### config.mk
export PLATFORM = asap7
export DESIGN_NAME = pwd_stream_ctrl
export DESIGN_NICKNAME = d
export VERILOG_FILES = /design/src/rtl/pwd_stream_ctrl.sv
export SDC_FILE = /design/constraint.sdc
export NUM_CORES = 1
export LEC_CHECK = 0
export BUFFER_PORTS_ARGS = -buffer_cell BUFx2_ASAP7_75t_R
export CORE_ASPECT_RATIO = 1.1
export CORE_UTILIZATION = 35
export CORNER = WC
export CTS_BUF_LIST = BUFx16f_ASAP7_75t_R
export CTS_CLUSTER_SIZE = 28
export DETAILED_ROUTE_END_ITERATION = 16
export GPL_TIMING_DRIVEN = 0
export PLACE_DENSITY_LB_ADDON = 0.25
export SYNTH_ARGS = -nofsm -noshare
export SYNTH_HDL_FRONTEND = slang
export SYNTH_SLANG_ARGS = --single-unit
### constraint.sdc
# times in ps, capacitances in fF
create_clock -name clk_i -period 410 [get_ports clk_i]
set_clock_uncertainty 10 [all_clocks]
set_input_delay 61.5 -clock clk_i [delete_from_list [all_inputs] [get_ports clk_i]]
set_output_delay 61.5 -clock clk_i [all_outputs]
set_load 2 [all_outputs]
### src/rtl/pwd_stream_ctrl.sv
// pwd_stream_ctrl: byte-stream front end for the password checker.
//
// Frames of bytes end with the terminator byte TERM. The terminator is never
// stored and never compared. A frame either programs the password into an
// external 64x8 RAM or checks it against the RAM. The RAM is read
// combinationally in the same cycle the byte is accepted.
//
// Optional feature macro: PWD_LOCKOUT_EN. When defined, three consecutive
// failed check frames move the block into LOCKED. Only rst_ni leaves LOCKED.
//
// Ports:
//   clk_i        clock, rising edge
//   rst_ni       asynchronous active-low reset
//   s_valid_i    input byte valid
//   s_data_i     input byte
//   s_ready_o    block can accept a byte (accept = s_valid_i && s_ready_o)
//   mode_i       1 = program frame, 0 = check frame (sampled on first byte)
//   ram_we_o     RAM write enable
//   ram_addr_o   RAM address, shared by write and read
//   ram_wdata_o  RAM write data
//   ram_rdata_i  RAM asynchronous read data for ram_addr_o
//   done_o       one-cycle pulse at the end of every frame
//   match_o      check result, valid with done_o
//   err_o        program overflow, valid with done_o
//   pwd_len_o    stored password length, 0..64
//   locked_o     lockout active (constant 0 without PWD_LOCKOUT_EN)
module pwd_stream_ctrl #(
  parameter logic [7:0] TERM = 8'h0D
) (
  input  logic       clk_i,
  input  logic       rst_ni,
  input  logic       s_valid_i,
  input  logic [7:0] s_data_i,
  output logic       s_ready_o,
  input  logic       mode_i,
  output logic       ram_we_o,
  output logic [5:0] ram_addr_o,
  output logic [7:0] ram_wdata_o,
  input  logic [7:0] ram_rdata_i,
  output logic       done_o,
  output logic       match_o,
  output logic       err_o,
  output logic [6:0] pwd_len_o,
  output logic       locked_o
);

  localparam logic [6:0] MaxLen = 7'd64;

  typedef enum logic [2:0] {
    StIdle,
    StProg,
    StCheck,
`ifdef PWD_LOCKOUT_EN
    StLocked,
`endif
    StDone
  } state_e;

  state_e     state_q, state_d;
  logic [6:0] idx_q, idx_d;
  logic       ok_q, ok_d;
  logic       pwd_valid_q, pwd_valid_d;
  logic [6:0] pwd_len_q, pwd_len_d;
  logic       fmode_q, fmode_d;
  logic       match_q, match_d;
  logic       err_q, err_d;
`ifdef PWD_LOCKOUT_EN
  logic [1:0] fail_cnt_q, fail_cnt_d;
`endif

  logic accept;
  logic prog_frame;
  logic is_term;

  assign ram_addr_o  = idx_q[5:0];
  assign ram_wdata_o = s_data_i;
  assign s_ready_o   = (state_q == StIdle) || (state_q == StProg) || (state_q == StCheck);
  assign accept      = s_valid_i && s_ready_o;
  assign is_term     = (s_data_i == TERM);
  // The first byte of a frame uses mode_i directly; later bytes use the latched mode.
  assign prog_frame  = (state_q == StIdle) ? mode_i : fmode_q;

  assign done_o    = (state_q == StDone);
  assign match_o   = match_q;
  assign err_o     = err_q;
  assign pwd_len_o = pwd_len_q;
`ifdef PWD_LOCKOUT_EN
  assign locked_o  = (state_q == StLocked);
`else
  assign locked_o  = 1'b0;
`endif

  always_comb begin
    state_d     = state_q;
    idx_d       = idx_q;
    ok_d        = ok_q;
    pwd_valid_d = pwd_valid_q;
    pwd_len_d   = pwd_len_q;
    fmode_d     = fmode_q;
    match_d     = 1'b0;
    err_d       = 1'b0;
    ram_we_o    = 1'b0;
`ifdef PWD_LOCKOUT_EN
    fail_cnt_d  = fail_cnt_q;
`endif

    case (state_q)
      StIdle, StProg, StCheck: begin
        if (accept) begin
          if (state_q == StIdle) begin
            fmode_d = mode_i;
          end
          if (prog_frame) begin
            // Any program frame invalidates the old password until it completes cleanly.
            if (state_q == StIdle) begin
              pwd_valid_d = 1'b0;
              pwd_len_d   = 7'd0;
            end
            if (!is_term) begin
              if (idx_q < MaxLen) begin
                ram_we_o = 1'b1;
                idx_d    = idx_q + 7'd1;
              end else begin
                ok_d = 1'b0;
              end
              state_d = StProg;
            end else begin
              err_d = !ok_q;
              if (ok_q) begin
                pwd_len_d   = idx_q;
                pwd_valid_d = 1'b1;
`ifdef PWD_LOCKOUT_EN
                fail_cnt_d  = 2'd0;
`endif
              end
              state_d = StDone;
            end
          end else begin
            if (!is_term) begin
              if ((idx_q >= pwd_len_q) || (s_data_i != ram_rdata_i)) begin
                ok_d = 1'b0;
              end
              if (idx_q < MaxLen) begin
                idx_d = idx_q + 7'd1;
              end
              state_d = StCheck;
            end else begin
              match_d = pwd_valid_q && ok_q && (idx_q == pwd_len_q);
`ifdef PWD_LOCKOUT_EN
              if (match_d) begin
                fail_cnt_d = 2'd0;
              end else if (fail_cnt_q != 2'd3) begin
                fail_cnt_d = fail_cnt_q + 2'd1;
              end
`endif
              state_d = StDone;
            end
          end
        end
      end
      StDone: begin
        idx_d   = 7'd0;
        ok_d    = 1'b1;
        state_d = StIdle;
`ifdef PWD_LOCKOUT_EN
        if (fail_cnt_q == 2'd3) begin
          state_d = StLocked;
        end
`endif
      end
`ifdef PWD_LOCKOUT_EN
      StLocked: begin
        state_d = StLocked;
      end
`endif
      default: begin
        state_d = StIdle;
        idx_d   = 7'd0;
        ok_d    = 1'b1;
      end
    endcase
  end

  always_ff @(posedge clk_i or negedge rst_ni) begin
    if (!rst_ni) begin
      state_q     <= StIdle;
      idx_q       <= 7'd0;
      ok_q        <= 1'b1;
      pwd_valid_q <= 1'b0;
      pwd_len_q   <= 7'd0;
      fmode_q     <= 1'b0;
      match_q     <= 1'b0;
      err_q       <= 1'b0;
    end else begin
      state_q     <= state_d;
      idx_q       <= idx_d;
      ok_q        <= ok_d;
      pwd_valid_q <= pwd_valid_d;
      pwd_len_q   <= pwd_len_d;
      fmode_q     <= fmode_d;
      match_q     <= match_d;
      err_q       <= err_d;
    end
  end

`ifdef PWD_LOCKOUT_EN
  always_ff @(posedge clk_i or negedge rst_ni) begin
    if (!rst_ni) begin
      fail_cnt_q <= 2'd0;
    end else begin
      fail_cnt_q <= fail_cnt_d;
    end
  end
`endif

endmodule

# Yosys cells after proc, flatten, opt, wreduce, memory -nomap -nowiden
# Index checks and enable logic that the tools add are counted.
[classes]
n_addsub = 1
multipliers = 0
n_div = 0
order_cmp = 2
eq_ne = 11
shifts = 0
n_mux = 36
bitwise_logic = 0
reduce_logical = 13
[op_table]
columns = ["cell", "count"]
rows = [
  ["$mux W7", 7],
  ["$mux W1", 25],
  ["$mux W3", 3],
  ["$eq A8 B4 Y1 const B", 1],
  ["$ne A8 B8 Y1", 1],
  ["$add A7 B1 Y7 const B", 1],
  ["$eq A7 B7 Y1", 1],
  ["$ge A7 B7 Y1", 1],
  ["$lt A7 B7 Y1 const B", 1],
  ["$eq A3 B2 Y1 const B", 2],
  ["$ne A2 B2 Y1 const B", 3],
  ["$ne A3 B3 Y1 const B", 2],
  ["$reduce_and A3 Y1", 2],
  ["$reduce_and A4 Y1", 1],
  ["$eq A3 B1 Y1 const B", 1],
  ["$logic_and A1 B1 Y1", 3],
  ["$logic_not A3 Y1", 1],
  ["$logic_or A1 B1 Y1", 3],
  ["$reduce_or A3 Y1", 1],
  ["$mux W2", 1],
  ["$reduce_and A2 Y1", 1],
  ["$logic_not A1 Y1", 1],
]
[totals]
register_bits = 22
latch_bits = 0
mem_bits_rw = 0
romBits = 0
in_bits = 20
out_inout_bits = 27
word_cells = 71
memories = 0

# Longest topological paths before layout
# Gate-level depths: netlist (run 1).
[depth]
word_depth = 7
ltp_mapped = 7
depth_no_buf = 6

# Worst setup path before layout (run 1)
# No wires, ideal clock.
[synth_path]
path_kind = "reg-to-reg"
startpoint = "register state_q[1]"
endpoint = "register pwd_len_q[6] (netlist: pwd_len_o[6])"
setup_time_ps = 41.7
t_arrival_ps = 383.5
required_time_ps = 358.3
path_slack_ps = -25.2
path_stages_with_launch = 8
path_cell_list = "DFFASRHQNx1 -> AND2x2 -> AO21x1 -> AND3x1 -> AND2x2 -> AO21x1 -> BUFx2 -> OAI22x1"
[synth_via]
elab_chain_len = 5
word_cells_on_any_way = 12
cone_classes = "2 x eq/ne; 4 x mux; 6 x reduce/logical"
[synth_lines]
columns = ["element", "line", "text"]
rows = [
  ["start, declared", "59", "state_e state_q, state_d;"],
  ["start signal, assigned", "186", "state_q <= StIdle;"],
  ["start signal, assigned", "195", "state_q <= state_d;"],
  ["$eq A3 B1 Y1 / $logic_not A3 Y1 (equally long branches)", "77, 107, 81", ""],
  ["$logic_or A1 B1 Y1 (2 in series)", "77", "assign s_ready_o = (state_q == StIdle) || (state_q == StProg) || (state_q == StCheck);"],
  ["$logic_and A1 B1 Y1", "78", "assign accept = s_valid_i && s_ready_o;"],
  ["$reduce_and A3 Y1 (no line)", "n/a", ""],
  ["end signal, assigned", "199", "pwd_len_q <= pwd_len_d;"],
  ["end, declared", "63", "logic [6:0] pwd_len_q, pwd_len_d;"],
]
# Several ways; a longest one is shown, not always the timed one.
# A chain may end at the register's enable or synchronous reset.

# Worst setup path in the final report (run 1)
[layout_path]
startpoint = "register state_q[1]"
endpoint = "register pwd_len_q[0] (netlist: pwd_len_o[0])"
# The elaborated chain is that of the path after synthesis.

==> results of run 1 <==
registers in the layout (all words and copies together) (netlist names):
| signal | count |
|---|---|
| err_o | 1 |
| fmode_q | 1 |
| idx_q | 7 |
| match_o | 1 |
| ok_q | 1 |
| pwd_len_o | 7 |
| pwd_valid_q | 1 |
| state_q | 2 |
per-stage QoR:
step / cells / setup WS, ps / area [sq um]
after floorplan: 173 / -6.70 / 21.4
after global placement: 276 / -39.1 / 26.3
after detailed placement: 276 / -39.8 / 26.3
after CTS: 290 / -5.53 / 28.5
after global routing: 301 / -4.52 / 29.4
final: 301 / 8.28 / 29.4
path summary, 6_finish.rpt:
check	from	endpoint	slack [ps]
worst max-delay path	state_q[1]$_DFFE_PN0P_	pwd_len_o[0]$_DFFE_PN0P_	8
worst min-delay path	rst_ni	idx_q[0]$_DFFE_PN0P_	26
worst max register to register	state_q[1]$_DFFE_PN0P_	pwd_len_o[0]$_DFFE_PN0P_	8
worst min register to register	pwd_valid_q$_DFFE_PN0P_	pwd_valid_q$_DFFE_PN0P_	77
max in group asynchronous	rst_ni	ok_q$_DFFE_PN1P_	291
min in group clk_i	s_valid_i	err_o$_DFF_PN0_	69
power by group through the flow:
stage | registers (mW) | logic, mW | clock network, mW
finish | 0.0882 | 0.177 | 0.0576
global route | 0.0902 | 0.186 | 0.0598
CTS | 0.0892 | 0.170 | 0.0581
detailed placement | 0.0916 | 0.153 | 0
global placement | 0.0915 | 0.152 | 0
floorplan | 0.0884 | 0.120 | 0
what timing repair did:
item / CTS / global route
resized for setup: 6 / 2
pin swaps: 4 / 3
setup buffers: 10 / 11
setup endpoints to repair: 10 / 10
hold buffers: 0 / 0
final cells by class:
cell class,count,area share (%)
multi-input cells,87,33.9
plain buffers,19,5.46
clock inverters,1,0.149
repair buffers,66,17.3
well taps,58,5.76
flip-flops and latches,21,27.1
clock buffers,3,3.28
tie cells,22,3.28
inverters,24,3.72
kinds of logic (layout without fill, tap and decap cells):
kind of cell | Yosys count | in the layout | synth area share (%)
buffers and inverters | 43 | 113 | 12.4
AO/OA/AOI/OAI | 34 | 34 | 18.9
adder cells (fa/ha/maj) | 1 | 1 | 0.643
XOR/XNOR | 14 | 14 | 11.0
flip-flops | 21 | 21 | 39.0
other | 2 | 22 | 0.429
AND/OR/NAND/NOR | 38 | 38 | 17.6
worst max-delay path: stages (launching register included):
cell and delay, ps:
DFFASRHQNx1 92, BUFx3 35, AOI21x1 13, AO21x2 50, AND3x2 38, AND2x4 33
AO21x1 37, BUFx6f 33, OAI22x1 23
layer usage:
layer  vias to the layer above  wire, microns  global-route usage, %
M3                          83            205                   11.6
M2                         852            163                   12.3
M6                           0              0                      0
M5                           0             36                   3.20
M4                          43             26                   1.45
M1                         651              -                      -
M7                           -              0                      0
cells in the final DEF, fill, tap and decap left out, types with 2 or more instances in the layout:
master	synthesis	layout
TIEHIx1	1	21
NOR2x1	4	3
OA211x2	3	3
OR3x1	3	3
INVx2	1	3
OA21x2	5	5
OAI21x1	5	5
OAI22x1	6	6
NAND2x1	5	5
AOI21x1	4	4
OR5x1	3	3
NOR2x2	1	2
AND3x1	7	6
AO21x1	9	8
BUFx16f	0	3
DFFASRHQNx1	21	21
BUFx6f	1	6
XOR2x2	7	7
AND2x2	8	7
XNOR2x2	7	7
OR4x1	4	4
BUFx3	0	4
INVx1	23	22
AND4x1	2	2
BUFx2	18	75
==> flow_summary_export.csv, run 1 <==
group,metric,value,unit
floorplanning,die_w,9.28,microns
clock_tree,clk_path_buf_depth,2,
power,power_density,11000,nW/um^2
finish,num-fill-cells,337,
clock_tree,cts_sinks,21,
clock_tree,cts_buffers,3,
drt,drtIter0Drc,7,
drt,drt_pass1_iterations,4,
status,outcome,"finished clean",
clock_tree,root_buffer,"BUFx16f",
sta,hold_viol_final,0,
finish,final_util,51.9,%
placed_design,dp_hpwl,336,microns
yosys,ys_async_sr_fraction,100,%
floorplanning,die_area,92.8,sq um
yosys,syn_inst,153,
setup_path,cp-start-kind,"register",
yosys,yosys_warnings,1,
sta,max_slew_margin,54.4,%
floorplanning,die_y,10.0,microns
grt,grt_pass1_wl,700,microns
finish,multiInputGateArea,9.97,sq um
yosys,syn-cell-area,20.4,sq um
finish,layout-drive-gt1-share,52.3,%
power,swShare,35.8,%
finish,nNetsFinal,264,
drt,ant_nets,0,
power,comb_power_share,54.9,%
power,clkPwrFrac,17.8,%
clock_tree,clock_latency,50,ps
sta,fmax,2490,MHz
yosys,syn_avg_cell_area,0.133,sq um
floorplanning,core_region_area,56.7,sq um
yosys,ys_top_cells_by_count,"INVx1 (23), DFFASRHQNx1 (21), BUFx2 (18)",
yosys,ys_types,28,
clock_tree,cts_tree,"built",
power,p_int,0.207,mW
power,p_sw,0.116,mW
yosys,ys_top_cells_by_area,"DFFASRHQNx1 (39%), BUFx2 (6.4%), XNOR2x2 (5.5%)",
drt,drc_errors,0,
power,power_leakage,337,nW
hold_path,hold_path.class,"input pin to asynchronous set/reset pin",
setup_path,path_class,"register to register",
yosys,synth_most_common_cell,"INVx1",
finish,diodes,0,
placed_design,gp_congestion,0.496,
setup_path,r2r_cells,8,
yosys,synth_seq_cells,21,
setup_path,cp-end-kind,"register",
finish,syn_to_final_growth,44.0,%
drt,vias,1629,
drt,via_per_inst,5.41,
yosys,yosysTopAreaCell,"DFFASRHQNx1",
setup_path,crit_required,415,ps
setup_path,path_max_fanout,6,
clock_tree,htree_levels,1,
floorplanning,num_rows,29,
clock_tree,clk_pin_slew_worst_paths,15,ps
drt,wire_per_inst,1.44,microns
sta,grt_setup_unrepaired,"yes",
power,vdd_drop_max,2940,uV
finish,final-seq-area,7.96,sq um
sta,hold_ws,26.4,ps
yosys,synth_top_area_share,39.0,%
yosys,yosysSeqAreaShare,39.0,%
sta,finalCritPeriodShare,98.0,%
power,seqPwrFrac,27.3,%
sta,slew_viol_final,0,
yosys,synthFlopType,"DFFASRHQNx1",
grt,grt.overflow.total,0,
drt,wl,432,microns
power,finalPower,0.323,mW
sta,tns,0,ps
run,max_cap_violations,0,
floorplanning,pin_count,47,
grt,grt_max_degree,22,
grt,grt_pass1_vias,1565,
setup_path,cp.arrival,407,ps
grt,grtUsageTotal,5.85,%
sta,setup-violations-final,0,
placed_design,io_buffers,45,
floorplanning,start_util,36.0,%
sta,tightest_slew,146,ps
sta,min_period,402,ps
No activity file was read; power rests on OpenSTA's default activity.
==> run 2, diff against run 1 <==
--- a/config.mk
+++ b/config.mk
@@ -5,7 +5,7 @@
 export SDC_FILE = /design/constraint.sdc
 export NUM_CORES = 1
 export LEC_CHECK = 0
-export BUFFER_PORTS_ARGS = -buffer_cell BUFx2_ASAP7_75t_R
+export BUFFER_PORTS_ARGS = -buffer_cell BUFx4_ASAP7_75t_R
 export CORE_ASPECT_RATIO = 1.1
 export CORE_UTILIZATION = 35
 export CORNER = WC
==> run 2 against run 1 <==
Compared with the run above:
- the run now ends with setup timing unresolved
- cell area rose by 2.8%
- fmax fell by 4.5%
- via count fell by 0.68%
- critical path type unchanged
==> flow_summary_export.csv, run 2 (same netlist as run 1, synthesis figures left out) <==
group,metric,value,unit
drt,wl,433,microns
sta,finalCritPeriodShare,103,%
finish,num-fill-cells,336,
grt,use_m2,12.5,%
clock_tree,clk_pin_slew_worst_paths,15,ps
floorplanning,die_y,10.0,microns
floorplanning,num_rows,29,
floorplanning,core_region_area,56.7,sq um
power,power_leakage,378,nW
drt,via_per_inst,5.52,
sta,slew_viol_final,0,
finish,mostFrequentLayoutCell,"BUFx4",
finish,diodes,0,
floorplanning,start_util,36.0,%
setup_path,cp-start-kind,"register",
setup_path,worstPathCellList,"BUFx3 -> AOI21x1 -> AO21x2 -> AND3x2 -> AND2x4 -> AO21x1 -> BUFx6f -> OAI22x1",
drt,vias,1618,
clock_tree,root_buffer,"BUFx16f",
run,max_cap_violations,0,
sta,hold_ws,15.6,ps
clock_tree,clk_path_buf_depth,2,
clock_tree,cts_sinks,21,
sta,fin_ws,-10.8,ps
placed_design,gp_congestion,0.497,
clock_tree,cts_tree,"built",
power,power_density,10900,nW/um^2
sta,grt_setup_unrepaired,"yes",
sta,fmax,2380,MHz
clock_tree,htree_levels,1,
sta,tightest_slew,100,ps
sta,max_slew_margin,68.6,%
grt,grt.overflow.total,0,
finish,nNetsFinal,256,
setup_path,path_class,"register to register",
status,violations,"setup timing",
setup_path,path_buf_inv,2,
finish,layout-drive-gt1-share,50.6,%
power,vdd_drop_max,3050,uV
grt,busiest_layer,"M2",
setup_path,crit_path_top_delay_cell,"DFFASRHQNx1",
floorplanning,die_w,9.28,microns
floorplanning,die_area,92.8,sq um
grt,grt_pass1_vias,1545,
placed_design,io_buffers,45,
placed_design,dp_slack,-43.1,ps
setup_path,slowest_delay,108,ps
clock_tree,cts_buffers,3,
grt,grt_pass1_wl,701,microns
sta,min_period,421,ps
grt,grtUsageTotal,5.95,%
drt,ant_nets,0,
finish,final_util,53.3,%
hold_path,hold_path.class,"input pin to asynchronous set/reset pin",
setup_path,crit_family,"compound AO/OA/AOI/OAI gates",
finish,mostFrequentLayoutCells,"BUFx4 (44), BUFx2 (23), INVx1 (22)",
grt,grt_use_m3,12.1,%
sta,setup-violations-final,8,
drt,drt_pass1_iterations,2,
status,outcome,"finished, violations left",
clock_tree,clock_latency,50,ps
drt,drc_errors,0,
finish,syn_to_final_growth,48.0,%
setup_path,path_max_fanout,6,
drt,drtIter0Drc,7,
setup_path,crit_required,416,ps
setup_path,cp.arrival,426,ps
grt,grtUsagem4,1.49,%
drt,wire_per_inst,1.48,microns
sta,hold_viol_final,0,
grt,grt_max_degree,22,
placed_design,dp_hpwl,335,microns
setup_path,cp-end-kind,"register",
power,finalPower,0.330,mW
floorplanning,pin_count,47,
run 2: what timing repair did:
action	in CTS	in global routing
hold endpoints to repair	0	0
pin swaps	5	0
setup buffers	13	0
setup endpoints to repair	10	10
resized for setup	9	3
hold buffers	0	0
run 2: report_power, final:
group | switching [mW] | internal [mW]
Clock | 0.0172 | 0.0399
Sequential | 0.0229 | 0.0672
Combinational | 0.0747 | 0.108
Total | 0.115 | 0.215
run 2: final cells by class:
type / count / area, sq um / area share (%)
Sequential cell: 21 / 7.96 / 26.4
Tap cell: 58 / 1.69 / 5.60
Inverter: 24 / 1.09 / 3.62
Clock inverter: 1 / 0.0437 / 0.145
Clock buffer: 3 / 0.962 / 3.19
Timing Repair Buffer: 58 / 5.90 / 19.6
Multi-Input combinational cell: 87 / 9.97 / 33.0
Tie cell: 22 / 0.962 / 3.19
Buffer: 19 / 1.60 / 5.31
run 2: final timing paths:
kind	start	to	slack (ps)	cells after the start
hold / removal	rst_ni	idx_q[0]$_DFFE_PN0P_	16	1
setup reg to reg	state_q[1]$_DFFE_PN0P_	pwd_len_o[2]$_DFFE_PN0P_	-11	8
max in group asynchronous	rst_ni	ok_q$_DFFE_PN1P_	322	1
hold reg to reg	pwd_valid_q$_DFFE_PN0P_	pwd_valid_q$_DFFE_PN0P_	75	1
setup / recovery	state_q[1]$_DFFE_PN0P_	pwd_len_o[2]$_DFFE_PN0P_	-11	8
min in group clk_i	pwd_valid_q$_DFFE_PN0P_	pwd_valid_q$_DFFE_PN0P_	75	1
run 2: worst reg2reg max path, stage delays in order (launching register included):
cell and delay, ps:
DFFASRHQNx1 108, BUFx3 42, AOI21x1 14, AO21x2 49, AND3x2 37, AND2x4 33
AO21x1 37, BUFx6f 33, OAI22x1 24
run 2: stage by stage:
stage | TNS [ps] | area (sq um) | instances
5_1_grt | -176 | 30.2 | 293
3_3_place_gp | -266 | 27.7 | 276
6_report | -66.3 | 30.2 | 293
3_5_place_dp | -251 | 27.7 | 276
4_1_cts | -65.7 | 30.0 | 293
2_1_floorplan | -39.1 | 21.4 | 173
run 2: per-layer routing:
metal  routed length (microns)  vias up
M1                           -      635
M2                         145      848
M3                         217       98
M4                          38       37
M5                          31        0
M6                           0        0
M7                           0        -
==> run 3, diff against run 2 <==
--- a/config.mk
+++ b/config.mk
@@ -6,6 +6,8 @@
 export NUM_CORES = 1
 export LEC_CHECK = 0
 export BUFFER_PORTS_ARGS = -buffer_cell BUFx4_ASAP7_75t_R
+export CELL_PAD_IN_SITES_DETAIL_PLACEMENT = 0
+export CELL_PAD_IN_SITES_GLOBAL_PLACEMENT = 1
 export CORE_ASPECT_RATIO = 1.1
 export CORE_UTILIZATION = 35
 export CORNER = WC
==> run 3 against run 2 <==
Compared with the run above:
- the run now ends clean
- flip-flop and latch count unchanged
- register-to-register slack improved by 11 ps
- worst hold slack worse by 0.053 ps
- global-route usage grew 0.29 points
- setup slack better by 11 ps
- combinational power increased by 5%
- sequential power down 2%
- die area unchanged
- clock power up 2%
- via count rose by 1.1%
- power grew 3.0%
- critical path type unchanged
- critical endpoint is now pwd_len_o[6]$_DFFE_PN0P_
- largest cell class unchanged
==> flow_summary_export.csv, run 3 (same netlist as run 1, synthesis figures left out) <==
group,metric,value,unit
status,outcome,"finished clean",
sta,tns,0,ps
setup_path,cp-start-kind,"register",
sta,min_period,410,ps
finish,num-fill-cells,336,
floorplanning,start_util,36.0,%
finish,layout-drive-gt1-share,53.1,%
drt,drtIter0Drc,8,
clock_tree,ctsHoldBuffers,0,
grt,grt_pass1_wl,748,microns
clock_tree,cts_buffers,3,
clock_tree,root_buffer,"BUFx16f",
grt,grtUsageTotal,6.24,%
floorplanning,die_y,10.0,microns
floorplanning,die_w,9.28,microns
floorplanning,die_area,92.8,sq um
clock_tree,htree_levels,1,
clock_tree,clk_pin_slew_worst_paths,15,ps
setup_path,crit_path_end,"pwd_len_o[6]$_DFFE_PN0P_",
setup_path,crit_family,"compound AO/OA/AOI/OAI gates",
drt,highest_layer,"M5",
setup_path,r2r_cells,8,
placed_design,gp_congestion,0.499,
finish,final_area,30.9,sq um
drt,wl,460,microns
sta,setup-violations-final,0,
finish,nNetsFinal,264,
finish,mostFrequentLayoutCells,"BUFx4 (44), BUFx2 (26), DFFASRHQNx1 (21), TIEHIx1 (21), INVx1 (20)",
placed_design,place_area,27.7,sq um
setup_path,cp.arrival,415,ps
hold_path,hold_path.class,"input pin to asynchronous set/reset pin",
floorplanning,pin_count,47,
sta,fmax,2440,MHz
setup_path,crit_required,416,ps
setup_path,path_max_fanout,6,
floorplanning,core_region_area,56.7,sq um
setup_path,rr_startpoint,"state_q[0]$_DFFE_PN0P_",
power,vdd_drop_max,3070,uV
drt,drt_pass1_iterations,2,
setup_path,path_depth,8,
power,power_leakage,390,nW
setup_path,crit_start,"state_q[0]$_DFFE_PN0P_",
setup_path,cp-end-kind,"register",
clock_tree,cts_sinks,21,
setup_path,crit_path_top_delay_cell,"DFFASRHQNx1",
power,power_density,11000,nW/um^2
drt,route.m4.wl,29,microns
clock_tree,clk_path_buf_depth,2,
sta,max_slew_margin,69.4,%
setup_path,r2r_end,"pwd_len_o[6]$_DFFE_PN0P_",
drt,wl_m2,175,microns
setup_path,path_class,"register to register",
grt,grt.overflow.total,0,
sta,hold_ws,15.5,ps
drt,drc_errors,0,
sta,grt_setup_unrepaired,"yes",
sta,hold_viol_final,0,
setup_path,rrSetupSlack,0.4,ps
run,max_cap_violations,0,
grt,grt_pass1_vias,1587,
drt,wl_m3,221,microns
sta,finalCritPeriodShare,99.9,%
drt,ant_nets,0,
floorplanning,num_rows,29,
placed_design,io_buffers,45,
clock_tree,cts_tree,"built",
drt,via_per_inst,5.43,
setup_path,path_buf_inv,2,
setup_path,worstPathCellList,"BUFx3 -> AOI21x1 -> AO21x2 -> AND3x4 -> AND2x4 -> AO21x1 -> BUFx6f -> OAI22x1",
clock_tree,clock_latency,51,ps
finish,mostFrequentLayoutCell,"BUFx4",
grt,grt_max_degree,22,
placed_design,dp_hpwl,348,microns
finish,diodes,0,
drt,vias,1635,
finish,syn_to_final_growth,51.3,%
sta,slew_viol_final,0,
sta,tightest_slew,97.8,ps
drt,wire_per_inst,1.53,microns
setup_path,slowest_delay,97,ps
[run 3: cell types whose count changed in the layout (fill, tap and decap cells not counted), moves of 2 or more]
cell / change
BUFx2: +3
BUFx3: +5
INVx1: -2
INVx2: +2
[run 3: layout make-up]
class | instances | area (sq um) | share of cell area [%]
buffer | 19 | 1.60 | 5.20
clock buffer | 3 | 0.962 | 3.12
multi-input combinational | 87 | 10.1 | 32.6
inverter | 24 | 1.11 | 3.59
sequential | 21 | 7.96 | 25.8
clock inverter | 1 | 0.0583 | 0.189
tie | 22 | 0.962 | 3.12
tap | 58 | 1.69 | 5.48
timing repair buffer | 66 | 6.44 | 20.9
[run 3: how the worst min path moves through the flow]
stage                         endpoint  depth (start not counted)
3_5_place_dp      idx_q[0]$_DFFE_PN0P_                          1
4_1_cts           idx_q[0]$_DFFE_PN0P_                          1
5_1_grt         state_q[1]$_DFFE_PN0P_                          1
6_report       pwd_valid_q$_DFFE_PN0P_                          1
2_1_floorplan         ok_q$_DFFE_PN1P_                          0
3_3_place_gp      idx_q[0]$_DFFE_PN0P_                          1
[run 3: worst register-to-register path: cells and delay by family, from the launching register on]
family | cells | stage delay (ps)
buf+inv | 2 | 71
simple gates | 2 | 72
flops | 1 | 97
compound gates | 4 | 125
[run 3: layer usage]
layer / global-route usage [%] / vias up
M1: - / 651
M2: 13.2 / 867
M3: 12.1 / 81
M4: 2.37 / 36
M5: 2.73 / 0
M6: 0 / 0
M7: 0 / -
[run 3: power breakdown]
group	internal, mW	switching [mW]
clock network	0.0401	0.0183
registers	0.0672	0.0214
logic	0.114	0.0790
total	0.221	0.119
[run 3: metrics by stage]
| stage | power [mW] | instances | setup slack, ps | util [%] |
|---|---|---|---|---|
| after floorplan | 0.209 | 173 | -6.70 | - |
| after global placement | 0.256 | 276 | -42.0 | 48.8 |
| after detailed placement | 0.257 | 276 | -42.0 | 48.8 |
| after CTS | 0.331 | 293 | -10.2 | 53.0 |
| after global routing | 0.353 | 301 | -10.4 | 54.5 |
| final | 0.340 | 301 | 0.393 | 54.5 |
[run 3: timing repair]
| item | in CTS | in global routing |
|---|---|---|
| pin swaps | 5 | 2 |
| resized for setup | 8 | 7 |
| setup buffers | 13 | 8 |
| endpoints found under the setup margin | 10 | 10 |
| endpoints found under the hold margin | 0 | 0 |
